**config.mk**
```make
export PLATFORM = asap7
export DESIGN_NAME = dcache_flat
export DESIGN_NICKNAME = d
export VERILOG_FILES = /design/src/rtl/dcache_if.sv /design/src/rtl/dcache.sv /design/src/flat_wrapper.sv
export SDC_FILE = /design/constraint.sdc
export NUM_CORES = 2
export LEC_CHECK = 0
export BUFFER_PORTS_ARGS = -buffer_cell BUFx2_ASAP7_75t_R
export CORE_MARGIN = 2
export CORE_UTILIZATION = 45
export CORNER = TC
export DETAILED_ROUTE_END_ITERATION = 12
export MAX_ROUTING_LAYER = M5
export PLACE_DENSITY = 0.59
export REMOVE_ABC_BUFFERS = 1
export SYNTH_ARGS = -nofsm -noshare
export SYNTH_HDL_FRONTEND = slang
export SYNTH_SLANG_ARGS = --single-unit
export TNS_END_PERCENT = 1
```
**constraint.sdc**
```tcl
# times in ps, capacitances in fF
create_clock -name CLK -period 1950 [get_ports CLK]
set_input_delay 390 -clock CLK [delete_from_list [all_inputs] [get_ports CLK]]
set_output_delay 390 -clock CLK [all_outputs]
set_load 2 [all_outputs]
```
**src/rtl/dcache_if.sv**
```systemverilog
// dcache_if: datapath-side and memory-side signals of the data cache.
interface dcache_if;
  logic        halt, dmemREN, dmemWEN, datomic, dhit, flushed, dREN, dWEN, dwait;
  logic [31:0] dmemaddr, dmemstore, dmemload, daddr, dstore, dload;
  modport slave (
    input  halt, dmemREN, dmemWEN, datomic, dmemaddr, dmemstore, dwait, dload,
    output dhit, dmemload, flushed, dREN, dWEN, daddr, dstore
  );
  modport master (
    output halt, dmemREN, dmemWEN, datomic, dmemaddr, dmemstore, dwait, dload,
    input  dhit, dmemload, flushed, dREN, dWEN, daddr, dstore
  );
endinterface

```
**src/rtl/dcache.sv**
```systemverilog
// dcache: direct-mapped write-back write-allocate data cache with LL/SC,
// halt-triggered flush and a final hit-minus-miss report write.
module dcache #(
  parameter int          SETS     = 16,
  parameter logic [31:0] CNT_ADDR = 32'h3100
) (
  input logic     CLK,
  input logic     nRST,
  dcache_if.slave bus
);
  localparam int IW = $clog2(SETS);
  localparam int TW = 30 - IW;
  typedef enum logic [2:0] {IDLE, WB, ALLOC, FLUSH, CNT, DONE} state_t;
  state_t          state, nstate;
  logic [SETS-1:0] valid, dirty;
  logic [TW-1:0]   tags [SETS];
  logic [31:0]     data [SETS];
  logic [31:0]     hits, misses, link_addr;
  logic            link_valid;
  logic [IW-1:0]   fidx, idx, cidx;
  logic [TW-1:0]   tg;
  logic            hit, sc, sc_ok, req, st_hit, ll_hit, clr_dirty, fill, fadv;
  assign idx   = bus.dmemaddr[IW+1:2];
  assign tg    = bus.dmemaddr[31:IW+2];
  assign hit   = valid[idx] && tags[idx] == tg;
  assign req   = bus.dmemREN | bus.dmemWEN;
  assign sc    = bus.dmemWEN & bus.datomic;
  assign sc_ok = link_valid && link_addr == bus.dmemaddr;
  assign cidx  = state == FLUSH ? fidx : idx;
  // Everything is gated by nRST so outputs read as idle while reset is held.
  always_comb begin
    nstate       = state;
    bus.dhit     = 1'b0;
    bus.dmemload = '0;
    bus.flushed  = 1'b0;
    bus.dREN     = 1'b0;
    bus.dWEN     = 1'b0;
    bus.daddr    = '0;
    bus.dstore   = '0;
    st_hit       = 1'b0;
    ll_hit       = 1'b0;
    clr_dirty    = 1'b0;
    fill         = 1'b0;
    fadv         = 1'b0;
    if (nRST) begin
      case (state)
        IDLE: begin
          if (bus.halt) nstate = FLUSH;
          else if (req) begin
            if (sc && !sc_ok) bus.dhit = 1'b1;
            else if (hit) begin
              bus.dhit     = 1'b1;
              bus.dmemload = sc ? 32'd1 : data[idx];
              st_hit       = bus.dmemWEN;
              ll_hit       = bus.dmemREN & ~bus.dmemWEN & bus.datomic;
            end else nstate = (valid[idx] && dirty[idx]) ? WB : ALLOC;
          end
        end
        WB: begin
          bus.dWEN   = 1'b1;
          bus.daddr  = {tags[idx], idx, 2'b00};
          bus.dstore = data[idx];
          clr_dirty  = ~bus.dwait;
          nstate     = bus.dwait ? WB : ALLOC;
        end
        ALLOC: begin
          bus.dREN  = 1'b1;
          bus.daddr = bus.dmemaddr;
          fill      = ~bus.dwait;
          nstate    = bus.dwait ? ALLOC : IDLE;
        end
        FLUSH: begin
          if (valid[fidx] && dirty[fidx]) begin
            bus.dWEN   = 1'b1;
            bus.daddr  = {tags[fidx], fidx, 2'b00};
            bus.dstore = data[fidx];
            fadv       = ~bus.dwait;
            clr_dirty  = ~bus.dwait;
          end else fadv = 1'b1;
          if (fadv && fidx == IW'(SETS - 1)) nstate = CNT;
        end
        CNT: begin
          bus.dWEN   = 1'b1;
          bus.daddr  = CNT_ADDR;
          bus.dstore = hits - misses;
          nstate     = bus.dwait ? CNT : DONE;
        end
        DONE:    bus.flushed = 1'b1;
        default: nstate = IDLE;
      endcase
    end
  end
  always_ff @(posedge CLK or negedge nRST) begin
    if (!nRST) begin
      state      <= IDLE;
      valid      <= '0;
      dirty      <= '0;
      hits       <= '0;
      misses     <= '0;
      link_valid <= 1'b0;
      link_addr  <= '0;
      fidx       <= '0;
    end else begin
      state <= nstate;
      if (bus.dhit) hits <= hits + 1'b1;
      if (nstate == ALLOC && state != ALLOC) misses <= misses + 1'b1;
      if (st_hit) dirty[idx] <= 1'b1;
      if (clr_dirty) dirty[cidx] <= 1'b0;
      if (fill) begin
        valid[idx] <= 1'b1;
        dirty[idx] <= 1'b0;
      end
      if (state != FLUSH) fidx <= '0;
      else if (fadv) fidx <= fidx + 1'b1;
      if (ll_hit) begin
        link_valid <= 1'b1;
        link_addr  <= bus.dmemaddr;
      end else if (bus.dhit && sc) link_valid <= 1'b0;
      else if (st_hit && bus.dmemaddr == link_addr) link_valid <= 1'b0;
    end
  end
  always_ff @(posedge CLK) begin
    if (st_hit) data[idx] <= bus.dmemstore;
    if (fill) begin
      data[idx] <= bus.dload;
      tags[idx] <= tg;
    end
  end
endmodule

```
**src/flat_wrapper.sv**
```systemverilog
// flat-port wrapper written by rule: the top's interface ports become plain ports
module dcache_flat 
#(
  parameter int          SETS     = 16,
  parameter logic [31:0] CNT_ADDR = 32'h3100
)
  (CLK, nRST, bus_halt, bus_dmemREN, bus_dmemWEN, bus_datomic, bus_dmemaddr, bus_dmemstore, bus_dwait, bus_dload, bus_dhit, bus_dmemload, bus_flushed, bus_dREN, bus_dWEN, bus_daddr, bus_dstore);
  dcache_if bus_i ();
  input logic CLK;
  input logic nRST;
  input wire logic [$bits(bus_i.halt)-1:0] bus_halt;
  input wire logic [$bits(bus_i.dmemREN)-1:0] bus_dmemREN;
  input wire logic [$bits(bus_i.dmemWEN)-1:0] bus_dmemWEN;
  input wire logic [$bits(bus_i.datomic)-1:0] bus_datomic;
  input wire logic [$bits(bus_i.dmemaddr)-1:0] bus_dmemaddr;
  input wire logic [$bits(bus_i.dmemstore)-1:0] bus_dmemstore;
  input wire logic [$bits(bus_i.dwait)-1:0] bus_dwait;
  input wire logic [$bits(bus_i.dload)-1:0] bus_dload;
  output wire logic [$bits(bus_i.dhit)-1:0] bus_dhit;
  output wire logic [$bits(bus_i.dmemload)-1:0] bus_dmemload;
  output wire logic [$bits(bus_i.flushed)-1:0] bus_flushed;
  output wire logic [$bits(bus_i.dREN)-1:0] bus_dREN;
  output wire logic [$bits(bus_i.dWEN)-1:0] bus_dWEN;
  output wire logic [$bits(bus_i.daddr)-1:0] bus_daddr;
  output wire logic [$bits(bus_i.dstore)-1:0] bus_dstore;
  assign bus_i.halt = bus_halt;
  assign bus_i.dmemREN = bus_dmemREN;
  assign bus_i.dmemWEN = bus_dmemWEN;
  assign bus_i.datomic = bus_datomic;
  assign bus_i.dmemaddr = bus_dmemaddr;
  assign bus_i.dmemstore = bus_dmemstore;
  assign bus_i.dwait = bus_dwait;
  assign bus_i.dload = bus_dload;
  assign bus_dhit = bus_i.dhit;
  assign bus_dmemload = bus_i.dmemload;
  assign bus_flushed = bus_i.flushed;
  assign bus_dREN = bus_i.dREN;
  assign bus_dWEN = bus_i.dWEN;
  assign bus_daddr = bus_i.daddr;
  assign bus_dstore = bus_i.dstore;
  dcache #(.SETS(SETS), .CNT_ADDR(CNT_ADDR)) u_core (.CLK(CLK), .nRST(nRST), .bus(bus_i));
endmodule
```
# Word level (Yosys, flattened, before mapping)
# Memory sizes are Yosys's and may differ from the RTL's.
# Index checks and enable logic that the tools add are counted.
# word_totals
reg_bits,136
latch_bits,0
ramBits,928
elab_cells,145
mem_count,2
mem_bits_ro,0
# op_classes
shifts,0
mux,85
n_div,0
bitwise_logic,13
addsub,4
n_reduce_logical,16
mul,0
magnitude_cmp,5
n_eq_ne,12
# mem_list
memory,words,word_bits,read_ports,rd_ports_with_merged_regs,write_ports,line_no,text
u_core.data,16,32,2,0,1,dcache.sv:17,logic [31:0] data [SETS];
u_core.tags,16,26,2,0,1,dcache.sv:16,logic [TW-1:0] tags [SETS];
# ops
operator,count
$mux W32,12
$pmux W32 S4,1
$pmux W32 S3,1
$add A32 B1 Y32 const B,2
$eq A32 B32 Y1,2
$mux W16,3
$mux W1,47
$and A16 B16 Y16,2
$not A16 Y16,2
$or A16 B16 Y16,2
$sub A32 B32 Y32,1
$eq A26 B26 Y1,1
$mux W3,6
$pmux W3 S6,1
$bmux W1 S4,4
$lt A4 B5 Y1 const B,3
$mux W4,3
$logic_and A1 B1 Y1,11
$eq A3 B2 Y1 const B,3
$demux W1 S4,2
$ge A4 B1 Y1 const B,2
$eq A3 B3 Y1 const B,2
$mux W2,3
$ne A3 B2 Y1 const B,2
12 further kinds,17

# Logic depth before layout (Yosys ltp)
# depth
word_depth,14
ltp_mapped,18

# Worst setup path after synthesis
# OpenSTA, ideal clock, no wires.
# synth_path
path_type,input -> output
from,input bus_dmemaddr[3]
to,output bus_dmemload[31]
path_buffers,5
cell_stages,12
required_ps,1560.0
arrival_ps,787.8
slack_ps,772.2
path_cell_list,BUFx6f BUFx6f BUFx3 BUFx2 OA211x2 OA221x2 XNOR2x2 OA211x2 AND4x1 AND5x1 BUFx2 AND3x1
# synth_between
elab_chain_len,9
# synth_lines
element,line_no,text
from (decl),flat_wrapper.sv:15,input wire logic [$bits(bus_i.dmemaddr)-1:0] bus_dmemaddr;
$mem_v2 Z16 W26 (tied with other cells),n/a,
$eq A26 B26 Y1 (tied with other cells),dcache.sv:25,assign hit = valid[idx] && tags[idx] == tg;
$logic_and A1 B1 Y1 or $logic_not A1 Y1 (tied branches),"dcache.sv:25, dcache.sv:50",
$mux W32 or $logic_and A1 B1 Y1 (tied branches),"dcache.sv:51, dcache.sv:50",
$mux W32 *,dcache.sv:50,if (sc && !sc_ok) bus.dhit = 1'b1;
$mux W32 *,dcache.sv:49,else if (req) begin
$mux W32 *,dcache.sv:48,if (bus.halt) nstate = FLUSH;
$mux W32 *,dcache.sv:46,case (state)
$mux W32 *,dcache.sv:45,if (nRST) begin
to (decl),flat_wrapper.sv:20,output wire logic [$bits(bus_i.dmemload)-1:0] bus_dmemload;
# Every way passes the cells marked *; elsewhere a longest branch is shown, timed or not. The select of a mux whose other input is x is not followed.

# Final worst setup path
# layout_path
from,input bus_dmemaddr[4]
to,output bus_dmemload[31]
# The elaborated chain is that of the path after synthesis.

==> impl_metrics.yaml <==
worst_setup_path:
  crit_path_start_kind: "primary input"
  critPathCaptureType: "output pin"
  crit_slowest_cell: "NAND2x1"
  cpLargestDelayFamily: "simple AND/OR/NAND/NOR gates"
  max_stage_delay_ps: 138
  cp.arrival_ps: 1135
  path_cells: "BUFx3 -> INVx2 -> NAND2x1 -> OR3x1 -> AND4x1 -> AND5x1 -> AND4x1 -> AND4x1 -> AND5x1 -> BUFx3 -> AND3x1 -> BUFx2"
  crit_type: "primary input to output pin"
  required_ps: 1560
  crit_top_cell: "AND4x1"
  cp_max_fo: 46
  path_buf_inv: 4
logic_synthesis:
  yosys.area_share.simple_pct: 26.05
  synth_common_cells: "NAND2x1, DFFHQNx1, OA21x2"
  synth-adder-area-share_pct: 0.3208
  synth_area_leaders: "DFFHQNx1, NAND2x1, OA211x2, OA21x2, AO21x1"
  syn_avg_cell_area_sq_um: 0.1204
  synth.most_common_cell: "NAND2x1"
  yosysWarnings: 1
  ys_async_sr_fraction_pct: 12.78
  yosysTopAreaCellShare_pct: 27.44
  synth_comb_area_leader: "compound AO/OA/AOI/OAI gates"
  ys_types: 50
  ys_seq_area_share_pct: 32.66
  synth_seq_cells: 1064
  synth_top_area_cell: "DFFHQNx1"
  syn_inst: 8189
  synth-xor-area-share_pct: 2.554
  synth-main-ff-cell: "DFFHQNx1"
  syn_area_sq_um: 986.3
  synth_compound_area_share_pct: 28.46
cells_and_area:
  drive_above_1_share_pct: 33.28
  fin_util_pct: 46.06
  nNetsFinal: 8055
  multi_input_area_sq_um: 566.0
  fillCellCount: 11020
  syn2layout_area_growth_pct: 1.406
  seqCellArea_sq_um: 322.2
  stdcell_count: 8429
  diodes: 0
detailed_routing:
  drt_first_pass_iters: 5
  drc: 0
  num_vias: 77010
  drt_iter0_drc: 1914
  ant_nets: 0
  wl_um: 31320
  vias_per_cell: 9.136
  wl_per_cell_um: 3.715
placement:
  place_inst: 8317
  portBuffers: 202
  hpwlAfterDp_um: 18460
  gp_congestion: 0.6553
power:
  p_per_area_nw_per_um2: 2795
  power.clock.fraction_pct: 23.0
  p_leak_nw: 981.9
  switchingPower_uw: 935.3
  max-vdd-ir-drop_mv: 1.104
  internal_power_mw: 1.859
  swShare_pct: 33.46
  combPwrFrac_pct: 38.1
  p_seq_share_pct: 38.9
clock_tree:
  clock_latency_ps: 107
  clock-sinks: 1064
  clk_path_buf_depth: 3
  cts.clk_slew.worst_paths_ps: 15
  h-tree-depth: 2
  cts_buffers: 61
  root_buffer: "BUFx16f"
  cts_hold_buf: 0
  cts_setup_buffers: 0
  cts_tree: "built"
  cts_resized: 0
timing:
  drv_slew: 14
  tns_ps: 0
  finClkSkew_ps: 15.82
  setup_violations: 0
  rsz0062_at_grt: "false"
  relSlewSlack_pct: -2.105
  worstMarginPinSlew_ps: 326.7
  maxClockFrequency_mhz: 655.9
  hold_violations: 0
  fin_crit_sh_pct: 78.19
  finalCriticalPeriod_ps: 1525
min_path:
  hold_path_class: "flop to flop"
floorplanning:
  initial_core_util_pct: 45.42
  core_sq_um: 2172
  num_rows: 172
  die_h_um: 50.82
  die_w_um: 50.82
  design.die.area_sq_um: 2582
  ioPinCount: 203
grt:
  grt_usage_pct: 17.90
  grt_pass1_wl_um: 43160
  grt_max_degree: 142
  grt_pass1_vias: 64040
  grt_overflow: 0
flow_run:
  cap_violations: 0
outcome:
  violations: "max-slew violations"
  status: "finished with violations"
[metrics by stage]
step | area, sq um | power [mW] | setup WS, ps | hold WS [ps]
after floorplan | 924.5 | 2.157 | -3948 | 56.77
after global placement | 963.8 | 2.155 | 453.6 | 59.09
after detailed placement | 963.8 | 2.159 | 464.3 | 59.02
after CTS | 999.8 | 2.788 | 464.1 | 58.73
after global routing | 1000 | 2.866 | 409.7 | 60.62
final | 1000 | 2.795 | 425.3 | 58.56
[state kept, by name, indices dropped and copies added (netlist names)]
name,count
u_core.misses,32
u_core.data,512
u_core.hits,32
u_core.link_addr,32
u_core.link_valid,1
u_core.valid,16
u_core.tags,416
u_core.state,3
u_core.fidx,4
u_core.dirty,16
[metal layers]
metal,vias to the layer above,wire length [um],part of all wire [%],GRT usage (%)
M1,27230,-,-,-
M2,43690,11590,37,31.92
M3,5569,15170,48,28.62
M4,531,3546,11,3.337
M5,0,1010,3.2,2.845
M6,0,0,0,-
M7,-,0,0,-
[layout by cell type, fill, tap and decap left out, types with 9 or more instances in the layout]
cell         instances
OA22x2              11
AND3x1             216
XOR2x2              15
AOI21x1             21
AOI211x1            21
BUFx2              202
NAND2x1           1291
BUFx3               88
AND2x2             486
OA211x2            720
AO22x1              47
BUFx24              67
BUFx6f              24
NOR2x1             247
OR3x1              403
AO32x1              23
AOI22x1              9
BUFx4f              11
OAI21x1             51
NAND3x1             16
AO21x1             778
OR4x1               63
BUFx10              10
OA21x2             780
AND4x1              60
OR2x2               43
NOR3x1               9
AO221x1             20
XNOR2x2            117
XNOR2x1             23
AND5x1              23
DFFASRHQNx1        136
INVx1              688
DFFHQNx1           928
OAI22x1            111
MAJx2               21
TIEHIx1            136
[final timing paths]
path	slack [ps]	startpoint	cells after the start	end
max	425	bus_dmemaddr[4]	12	bus_dmemload[31]
min	59	u_core.misses[9]$_DFFE_PN0P_	1	u_core.misses[9]$_DFFE_PN0P_
max reg2reg	1174	u_core.state[1]$_DFF_PN0_	11	u_core.data[1][27]$_DFFE_PP_
min reg2reg	59	u_core.misses[9]$_DFFE_PN0P_	1	u_core.misses[9]$_DFFE_PN0P_
max in group asynchronous	1493	nRST	3	u_core.link_addr[16]$_DFFE_PN0P_
min in group asynchronous	281	nRST	1	u_core.link_addr[5]$_DFFE_PN0P_
[cell families after synthesis]
group	after synthesis
xor+xnor	155
fa+ha+maj	23
buf+inv	1449
other cells	1
flops	1064
simple gates	2873
compound gates	2624
[final cells by class]
class,instances,share of cell area (%)
well taps,431,1.257
repair buffers,316,2.695
inverters,696,3.067
flip-flops and latches,1064,32.21
clock inverters,16,0.2230
tie cells,136,0.5948
multi-input cells,5675,56.59
clock buffers,95,3.367
[power by group through the flow]
| stage | logic, mW | clock network [mW] | registers, mW |
|---|---|---|---|
| after floorplan | 1.00 | 0 | 1.15 |
| after global placement | 1.05 | 0 | 1.11 |
| after detailed placement | 1.05 | 0 | 1.11 |
| after CTS | 1.05 | 0.646 | 1.09 |
| after global routing | 1.10 | 0.665 | 1.10 |
| final | 1.06 | 0.644 | 1.09 |
Power figures use the tool's default switching activity.
